### config.mk
export PLATFORM = ihp-sg13g2
export DESIGN_NAME = button_event_decoder_flat
export DESIGN_NICKNAME = d
export VERILOG_FILES = /design/src/rtl/button_event_decoder_if.sv /design/src/rtl/button_event_decoder.sv /design/src/flat_wrapper.sv
export SDC_FILE = /design/constraint.sdc
export NUM_CORES = 1
export LEC_CHECK = 0
export BUFFER_PORTS_ARGS = -buffer_cell sg13g2_buf_2
export CELL_PAD_IN_SITES_DETAIL_PLACEMENT = 1
export CELL_PAD_IN_SITES_GLOBAL_PLACEMENT = 2
export CORE_ASPECT_RATIO = 0.7
export CORE_MARGIN = 20
export CORE_UTILIZATION = 43
export CTS_BUF_LIST = sg13g2_buf_4 sg13g2_buf_8
export DETAILED_ROUTE_END_ITERATION = 16
export GPL_TIMING_DRIVEN = 0
export PLACE_DENSITY_LB_ADDON = 0.1
export SLEW_MARGIN = 5
export SYNTH_ARGS = -nofsm -noshare
export SYNTH_HDL_FRONTEND = slang
export SYNTH_SLANG_ARGS = --single-unit
### constraint.sdc
create_clock -name clk0 -period 1.7 [get_ports clk0]
set_clock_uncertainty 0.2 [all_clocks]
set_input_delay 0.255 -clock clk0 [delete_from_list [all_inputs] [get_ports clk0]]
set_output_delay 0.255 -clock clk0 [all_outputs]
set_load 0.03 [all_outputs]
### src/rtl/button_event_decoder_if.sv
// Push-button pin and decoded event outputs of button_event_decoder.
interface button_event_decoder_if;
    logic       push_button;
    logic       btn_level;
    logic       short_pulse;
    logic       long_pulse;
    logic       double_pulse;
    logic [7:0] event_count;
    logic       busy;

    modport master (
        output push_button,
        input  btn_level, short_pulse, long_pulse, double_pulse, event_count, busy
    );

    modport slave (
        input  push_button,
        output btn_level, short_pulse, long_pulse, double_pulse, event_count, busy
    );
endinterface

### src/rtl/button_event_decoder.sv
// Synchronises and debounces a push-button, then classifies presses into
// short / long / double one-cycle pulses with a wrapping event counter.
module button_event_decoder #(
    parameter int unsigned DEBOUNCE_CYC = 1_000_000,
    parameter int unsigned LONG_CYC     = 80_000_000,
    parameter int unsigned GAP_CYC      = 30_000_000,
    parameter bit          IS_PULLUP    = 1'b0
) (
    input  logic                 clk0,
    input  logic                 rst,
    button_event_decoder_if.slave btn
);

    localparam int unsigned TMAX = (LONG_CYC > GAP_CYC) ? LONG_CYC : GAP_CYC;
    localparam int unsigned TW   = (TMAX > 1) ? $clog2(TMAX) : 1;
    localparam int unsigned DW   = (DEBOUNCE_CYC > 1) ? $clog2(DEBOUNCE_CYC) : 1;

    localparam logic [TW-1:0] LONG_LAST = TW'(LONG_CYC - 1);
    localparam logic [TW-1:0] GAP_LAST  = TW'(GAP_CYC - 1);
    localparam logic [DW-1:0] DEB_LAST  = DW'(DEBOUNCE_CYC - 1);

    typedef enum logic [2:0] {
        IDLE,
        PRESS1,
        HOLD,
        WAIT_GAP,
        PRESS2
    } state_t;

    state_t        state, state_nxt;
    logic          sync1, sync2, s;
    logic          level, level_d, rise, fall;
    logic [DW-1:0] dcnt;
    logic [TW-1:0] timer;
    logic          short_nxt, long_nxt, double_nxt;
    logic          short_q, long_q, double_q;
    logic [7:0]    count_q;

    assign s    = sync2 ^ IS_PULLUP;
    assign rise = level & ~level_d;
    assign fall = ~level & level_d;

    always_ff @(posedge clk0) begin
        if (!rst) begin
            sync1 <= 1'b0;
            sync2 <= 1'b0;
        end else begin
            sync1 <= btn.push_button;
            sync2 <= sync1;
        end
    end

    always_ff @(posedge clk0) begin
        if (!rst) begin
            dcnt    <= '0;
            level   <= 1'b0;
            level_d <= 1'b0;
        end else begin
            level_d <= level;
            if (s == level) begin
                dcnt <= '0;
            end else if (dcnt == DEB_LAST) begin
                level <= ~level;
                dcnt  <= '0;
            end else begin
                dcnt <= dcnt + DW'(1);
            end
        end
    end

    // A rise in WAIT_GAP is tested before the timeout so it wins a same-cycle tie.
    always_comb begin
        state_nxt  = state;
        short_nxt  = 1'b0;
        long_nxt   = 1'b0;
        double_nxt = 1'b0;
        case (state)
            IDLE: begin
                if (rise) state_nxt = PRESS1;
            end
            PRESS1: begin
                if (fall) begin
                    state_nxt = WAIT_GAP;
                end else if (timer == LONG_LAST) begin
                    long_nxt  = 1'b1;
                    state_nxt = HOLD;
                end
            end
            HOLD: begin
                if (fall) state_nxt = IDLE;
            end
            WAIT_GAP: begin
                if (rise) begin
                    state_nxt = PRESS2;
                end else if (timer == GAP_LAST) begin
                    short_nxt = 1'b1;
                    state_nxt = IDLE;
                end
            end
            PRESS2: begin
                if (fall) begin
                    double_nxt = 1'b1;
                    state_nxt  = IDLE;
                end
            end
            default: state_nxt = IDLE;
        endcase
    end

    always_ff @(posedge clk0) begin
        if (!rst) begin
            state    <= IDLE;
            timer    <= '0;
            short_q  <= 1'b0;
            long_q   <= 1'b0;
            double_q <= 1'b0;
            count_q  <= '0;
        end else begin
            state    <= state_nxt;
            short_q  <= short_nxt;
            long_q   <= long_nxt;
            double_q <= double_nxt;
            if (short_nxt || long_nxt || double_nxt) count_q <= count_q + 8'd1;
            if (state_nxt != state) timer <= '0;
            else if (timer != '1)   timer <= timer + TW'(1);
        end
    end

    assign btn.btn_level    = level;
    assign btn.short_pulse  = short_q;
    assign btn.long_pulse   = long_q;
    assign btn.double_pulse = double_q;
    assign btn.event_count  = count_q;
    assign btn.busy         = (state != IDLE);

endmodule

### src/flat_wrapper.sv
// flat-port wrapper written by rule: the top's interface ports become plain ports
module button_event_decoder_flat 
#(
    parameter int unsigned DEBOUNCE_CYC = 1_000_000,
    parameter int unsigned LONG_CYC     = 80_000_000,
    parameter int unsigned GAP_CYC      = 30_000_000,
    parameter bit          IS_PULLUP    = 1'b0
)
  (clk0, rst, btn_push_button, btn_btn_level, btn_short_pulse, btn_long_pulse, btn_double_pulse, btn_event_count, btn_busy);
  button_event_decoder_if btn_i ();
  input  logic clk0;
  input  logic rst;
  input wire logic [$bits(btn_i.push_button)-1:0] btn_push_button;
  output wire logic [$bits(btn_i.btn_level)-1:0] btn_btn_level;
  output wire logic [$bits(btn_i.short_pulse)-1:0] btn_short_pulse;
  output wire logic [$bits(btn_i.long_pulse)-1:0] btn_long_pulse;
  output wire logic [$bits(btn_i.double_pulse)-1:0] btn_double_pulse;
  output wire logic [$bits(btn_i.event_count)-1:0] btn_event_count;
  output wire logic [$bits(btn_i.busy)-1:0] btn_busy;
  assign btn_i.push_button = btn_push_button;
  assign btn_btn_level = btn_i.btn_level;
  assign btn_short_pulse = btn_i.short_pulse;
  assign btn_long_pulse = btn_i.long_pulse;
  assign btn_double_pulse = btn_i.double_pulse;
  assign btn_event_count = btn_i.event_count;
  assign btn_busy = btn_i.busy;
  button_event_decoder #(.DEBOUNCE_CYC(DEBOUNCE_CYC), .LONG_CYC(LONG_CYC), .GAP_CYC(GAP_CYC), .IS_PULLUP(IS_PULLUP)) u_core (.clk0(clk0), .rst(rst), .btn(btn_i));
endmodule
==> results of run 1 <==
-- placed cells by master (no fill, tap or decap), types with 9 or more instances in the layout --
master,synthesis,layout
a21oi_1,15,9
and2_1,26,24
buf_1,2,50
buf_2,6,22
buf_8,2,31
dfrbpq_1,65,48
dfrbpq_2,0,17
inv_1,17,31
nand2_1,23,17
nand3_1,17,17
nand4_1,21,21
nor2_1,40,39
nor3_1,30,24
nor4_1,14,10
tiehi,1,65
xnor2_1,13,13
xor2_1,23,23
-- synthesized netlist by cell type (all sizes together) --
library cell	n
and3	8
o21ai	4
a22oi	2
nand3b	1
xnor2	13
nand2b	7
xor2	23
nand4	21
tiehi	1
nand3	17
mux2	8
or2	3
a21oi	16
a21o	2
and2	26
nor3	30
nor4	18
buf	11
and4	9
nor2	41
nor2b	5
inv	17
dfrbpq	65
nand2	23
-- cell families after synthesis --
family | after synthesis
muxes | 8
AOI/OAI and AO/OA | 24
DFF | 65
xor gates and xnor gates | 36
and+or+nand+nor | 209
buffers and inverters | 28
other | 1
-- worst paths after layout --
kind	from	endpoint	slack, ns
setup / recovery	u_core.timer[1]	u_core.timer[13]	-0.05
hold / removal	u_core.sync1	u_core.s	0.07
setup reg to reg	u_core.timer[1]	u_core.timer[13]	-0.05
hold reg to reg	u_core.sync1	u_core.s	0.07
-- sequential cells by signal, summed over array words and instances, names as in the netlist --
register,flops
u_core.btn.btn_level,1
u_core.btn.double_pulse,1
u_core.btn.short_pulse,1
u_core.timer,27
u_core.dcnt,20
u_core.sync1,1
u_core.btn.long_pulse,1
u_core.btn.event_count,8
u_core.level_d,1
u_core.s,1
u_core.state,3
-- cell type report --
class	instances	share of cell area, %
Clock inverter	15	0.9682
Multi-Input combinational cell	277	36.06
Buffer	10	2.238
Sequential cell	65	38.12
Clock buffer	17	4.755
Inverter	17	1.248
Tie cell	65	5.594
Timing Repair Buffer	85	11.02
-- timing repair --
item	4_1_cts	5_1_grt
hold buffers	1	0
cloned	0	0
endpoints found under the hold margin	1	0
resized for setup	40	49
setup buffers	29	34
setup endpoints to repair	51	40
pin swaps	19	30
-- stage by stage --
stage                     area [um2]  util [%]  power [mW]  setup TNS, ns
after global placement          6897     48.73       2.149         -3.543
final                           8433     59.59       3.395        -0.2485
after detailed placement        6976     49.29       2.154         -11.85
after CTS                       7855     55.50       3.408              0
after floorplan                 6760         -       2.138              0
after global routing            8433     59.59       3.500         -3.872
-- routing by layer --
| layer | vias to the layer above | wire length [um] | track usage [%] |
|---|---|---|---|
| Metal5 | - | 0 | 0 |
| Metal1 | 1633 | - | - |
| Metal2 | 1367 | 7143 | 16.36 |
| Metal4 | 0 | 198 | 0.08814 |
| Metal3 | 37 | 5703 | 11.26 |
-- power by group through the flow --
stage               clock, mW  combinational [mW]  sequential (mW)
finish                   1.23              0.0743             2.09
global route             1.33              0.0844             2.09
floorplan                   0              0.0347             2.10
global placement            0              0.0447             2.10
detailed placement          0              0.0495             2.10
CTS                      1.26              0.0558             2.09
==> impl_results.md, run 1 <==
- Largest net degree at the start of global routing: 17
- WL/cell: between 20 and 25 um
- CTS tree: built
- Number of global-route vias before repair: between 3k and 4k
- Arr. time, crit path: roughly 1.7 ns
- Crit path required time: around 1.6 ns
- Num tapcells: 0
- Clock Power Share: roughly 36%
- Slew @ Worst Pin: 0.3732 ns
- Share of the synthesized area in the top cell type: 50.58%
- Fin cells: around 550
- Grt total ovfl: 0
- Critical Path Fanout Max: 8
- Layout Nets: approximately 540
- Die width: ~180 um
- Final Hold Vio Count: 0
- Std-Cell Core Area: between 0.01 and 0.015 mm2
- Outcome: finished, violations left
- P_sw: between 0.5 and 0.6 mW
- Top post-synthesis cells by area: dfrbpq_1, xor2_1, nor2_1, nor3_1, and2_1
- Yosys top cell by area: dfrbpq_1
- Slowest-stage cell, CP: nor4_2
- Worst hold path class: reg -> reg
- CP Class: reg -> reg
- RSZ-0062 raised after global routing: true
- Switching share of power: between 10% and 20%
- Post-Syn Area per Cell: 16.97 um2
- Fin crit share: 102.8%
- Simple-gate share of the synthesized area: a little under a third
- Worst setup SP type: flop
- Dpl hpwl: just under 9 mm
- CTS buffer count: 17
- First-pass GRT wire length: around 20 mm
- Synth unique cells: 30
- Area delta synth->final: 33.95%
- Clock slew at reported path FFs: approximately 0.030 ns
- Area fraction in compound gates after synthesis: under 10%
- Critical path buffer and inverter count: 5
- Total of max-cap violations: 0
- Routability Congestion: around 0.48
- Cell mode on critical path: nand4_1
- P per Cell Area: 402.6 mW/mm2
- CP Cell Sequence: nand4_1 > buf_4 > nor4_2 > buf_1 > nand4_1 > buf_2 > buf_8 > buf_16 > nand3_1 > xor2_1 > nor3_2
- Tmin final: approximately 1.7 ns
- R2R cell count: 11
- Die footprint: about 0.026 mm2
- ANT cells: 0
- CP delay by family, top: buffers and inverters
- CTS HTree Levels: 4
- Share of layout cells above drive strength 1: approximately a fifth
- XOR/XNOR Fraction of Synth Area: 8.300%
- Ports: 16
- Slew headroom: a little under nine tenths
- Register area: between 0.003 and 0.004 mm2
- Area of the multi-input gates: 0.003041 mm2
- Routed vias: between 3k and 4k
- CP max stage delay: 0.22 ns
- Yosys reg bits: 65
- Worst hold slack: around 0.066 ns
- Sequential share of power: about three fifths
- F_max: 572.4 MHz
- Cells after synthesis: between 300 and 400
- CP Depth: 11
- # fillers: 925
- Yosys warning total: 1
- Routed WL: 13.05 mm
- Cell count after placement: between 400 and 500
- Routed Antenna Nets: 0
- Crit end category: flop
- LEAKAGE: around 350 nW
- Initial antenna violation count: 0
- Port bufs: 15
- Clock Latency Late Sink: between 0.2 and 0.25 ns
- Cell at the root of the clock tree: buf_8
- Site Rows: 26
- Total Routing Usage GR: between 6 and 7%
- Mux cell area share after synthesis: approximately 2.3%
- Starting density of the core: between 40% and 50%
- Hold path cells: 1
- Internal power: roughly 2.9 mW
- Worst Slack Setup Final: -0.04694 ns
- Drc violations: 0
- Comb pwr share: around 2.2%
- Maximum vdd drop: 5.046 mV
- Pre-CTS WS: -0.4405 ns
- Max-fanout violation count: 1
- Seq/Total Area, Yosys: between 50% and 60%
- 1st-iter DRT viols: between 150 and 200
- Die Span Y: around 140 um
- Failing checks: fanout limit, setup timing
- Clock buffer depth: 2
- Slew Limit Fails: 0
- Sink Count: between 60 and 70
- First-pass iteration count of the detailed router: 4
- Main combinational cell family by area after synthesis: simple AND/OR/NAND/NOR gates
- Vias per std cell: about 5.5
- Mapped Area: about 0.0063 mm2
- Endpoints failing setup: 11
No activity file was read; power rests on OpenSTA's default activity.
==> inputs of run 2 (changes only) <==
--- a/config.mk
+++ b/config.mk
@@ -5,7 +5,7 @@
 export SDC_FILE = /design/constraint.sdc
 export NUM_CORES = 1
 export LEC_CHECK = 0
-export BUFFER_PORTS_ARGS = -buffer_cell sg13g2_buf_2
+export BUFFER_PORTS_ARGS = -buffer_cell sg13g2_buf_4
 export CELL_PAD_IN_SITES_DETAIL_PLACEMENT = 1
 export CELL_PAD_IN_SITES_GLOBAL_PLACEMENT = 2
 export CORE_ASPECT_RATIO = 0.7
==> run 2 against run 1 <==
Net effect:
- the run still ends with fanout limit, setup timing unresolved
- worst setup slack got worse by 0.030 ns
- sequential share of layout area increased by 0.29 points
- clock power is essentially flat
- largest power group unchanged
==> impl_results.md, run 2 (synthesis results as in run 1) <==
- Switching share of power: 15.49% (-0.072 points)
- P_sw: 0.5251 mW (-0.60%)
- Routed vias: 3,006 (-1.0%)
- Cell at the root of the clock tree: buf_8
- Grt total ovfl: 0 (unchanged)
- Slowest-stage cell, CP: nor4_2
- Num tapcells: 0 (unchanged)
- Sequential share of power: 61.6% (about the same)
- Number of global-route vias before repair: 3,111 (-3.9%)
- 1st-iter DRT viols: 135 (-20%)
- Die Span Y: 141.2 um (unchanged)
- CP max stage delay: 0.22 ns (about the same)
- ANT cells: 0 (unchanged)
- Reg2Reg Setup Slack: -0.08 ns (-0.03 ns)
- Slew @ Worst Pin: 0.3223 ns (-0.05092 ns)
- Clock slew at reported path FFs: 0.03 ns (about the same)
- Worst setup SP type: flop
- Site Rows: 26 (unchanged)
- Arr. time, crit path: 1.68 ns (+0.02 ns)
- LEAKAGE: 356.8 nW (+0.80%)
- Maximum vdd drop: 6.607 mV (+31%)
- Crit path required time: 1.61 ns (about the same)
- Failing checks: fanout limit, setup timing
- Ports: 16 (unchanged)
- P per Cell Area: 405.5 mW/mm2 (+0.73%)
- Outcome: finished, violations left
- Total of max-cap violations: 0 (unchanged)
- CP startpoint: u_core.timer[2]
- Cell count after placement: 461 (unchanged)
- Routed WL: 12.78 mm (-2.0%)
- Comb pwr share: 2.2% (about the same)
- Worst R2R End: u_core.timer[13]
- CTS HTree Levels: 4 (unchanged)
- Largest net degree at the start of global routing: 17 (unchanged)
- Routed Antenna Nets: 0 (unchanged)
- Pwr Total: 3.390 mW (-0.13%)
- Port bufs: 15 (unchanged)
- Final Hold Vio Count: 0 (unchanged)
- Worst hold path class: in -> reg
- First-pass iteration count of the detailed router: 4 (unchanged)
- Crit end category: flop
- Most common cell after layout, fill and taps aside: tiehi
- CP Class: reg -> reg
- Hold path cells: 3 (+2)
- WL/cell: 23.62 um (-0.24%)
- # fillers: 929 (+0.43%)
- Largest register FFs: 27 (unchanged)
- Initial antenna violation count: 0 (unchanged)
- First-pass GRT wire length: 19.35 mm (-3.2%)
- Area delta synth->final: 32.80%
- Slew Limit Fails: 0 (unchanged)
- Biggest register: u_core.timer
- Internal power: 2.865 mW (about the same)
- Die width: 184.6 um (unchanged)
- Fin crit share: 104.5% (+1.7 points)
- Slew headroom: 87.15% (+2.0 points)
- Critical Path Fanout Max: 8 (unchanged)
- R2R cell count: 10 (-1)
- Most frequent cells in the layout: tiehi, dfrbpq_1, buf_1
- CTS tree: built
- Fin cells: 541 (-1.8%)
- Final Core Density: 59.08% (-0.51 points)
- RSZ-0062 raised after global routing: true
- Endpoints failing setup: 13 (+2)
- Setup TNS: -0.3742 ns (-0.1256 ns)
- Vias per std cell: 5.556 (+0.81%)
- Clock Latency Late Sink: 0.23 ns (about the same)
- Tmin final: 1.777 ns (+0.02966 ns)
- Std-Cell Core Area: 0.01415 mm2 (unchanged)
- Max-fanout violation count: 1 (unchanged)
- Dpl hpwl: 8.698 mm (+0.39%)
- CTS buffer count: 17 (unchanged)
- Clock Power Share: 36.2% (about the same)
- F_max: 562.9 MHz (-1.7%)
- Clock buffer depth: 2 (unchanged)
- Layout Nets: 531 (-1.8%)
- Setup crit end: u_core.timer[13]
- Starting density of the core: 44.49% (unchanged)
- Total Routing Usage GR: 6.516% (-0.26 points)
- Drc violations: 0 (unchanged)
- R2r startpoint: u_core.timer[2]
- Die footprint: 0.02608 mm2 (unchanged)
- Worst Slack Setup Final: -0.07660 ns (-0.02966 ns)
- Sink Count: 65 (unchanged)
- CP Cell Sequence: nand4_1 > buf_2 > nor4_2 > nand4_1 > buf_2 > buf_4 > buf_8 > nand3_1 > xor2_1 > nor3_2
- Routability Congestion: 0.4786 (+0.27%)
- Share of layout cells above drive strength 1: 21.26% (+0.57 points)
## run 2: critical path, delay by kind of cell (launching register included)
kind	cells	cell delay (ns)
simple gates	5	0.66
buf+inv	4	0.43
flops	1	0.20
xor+xnor	1	0.15
## run 2: worst min path at each step
stage,from,end,slack (ns)
3_3_place_gp,u_core.sync1,u_core.s,0.05
3_5_place_dp,u_core.sync1,u_core.s,0.06
5_1_grt,rst,u_core.dcnt[5],0.04
2_1_floorplan,u_core.sync1,u_core.s,0.05
4_1_cts,rst,u_core.dcnt[5],0.03
6_report,rst,u_core.dcnt[5],0.03
## run 2: stage by stage
step                      setup WS, ns  area [um2]  hold WS [ns]
after CTS                     0.003360        7918       0.02687
after detailed placement       -0.4218        7058       0.05889
final                         -0.07660        8361       0.03182
after global routing           -0.1896        8361       0.03834
after global placement         -0.1627        6978       0.05345
after floorplan                 0.1859        6760       0.04903
## run 2: layout make-up
| type | instances | area (um2) | area share (%) |
|---|---|---|---|
| sequential | 65 | 3211 | 38.41 |
| multi-input combinational | 277 | 3075 | 36.78 |
| timing repair buffer | 75 | 887.2 | 10.61 |
| tie | 65 | 471.7 | 5.642 |
| clock buffer | 17 | 401.0 | 4.796 |
| buffer | 10 | 136.1 | 1.628 |
| inverter | 17 | 96.16 | 1.150 |
| clock inverter | 15 | 81.65 | 0.9766 |
## run 2: repair_timing
action,in CTS,in global routing
hold endpoints to repair,1,0
setup buffers,30,20
gates resized for setup,44,43
endpoints found under the setup margin,51,47
pin swaps,18,29
hold buffers,1,0
## run 2: layer usage
layer / track usage (%) / share of wire, % / vias to the layer above / wire length (um)
Metal5: 0 / 0 / - / 0
Metal3: 10.75 / 44 / 25 / 5612
Metal2: 15.94 / 55 / 1367 / 7083
Metal1: - / - / 1614 / -
Metal4: 0 / 0.63 / 0 / 81
## run 2: power by group through the flow
stage	registers [mW]	logic [mW]	clock network, mW
finish	2.09	0.0735	1.23
global route	2.09	0.0819	1.31
CTS	2.09	0.0549	1.25
detailed placement	2.10	0.0498	0
global placement	2.10	0.0456	0
floorplan	2.10	0.0347	0
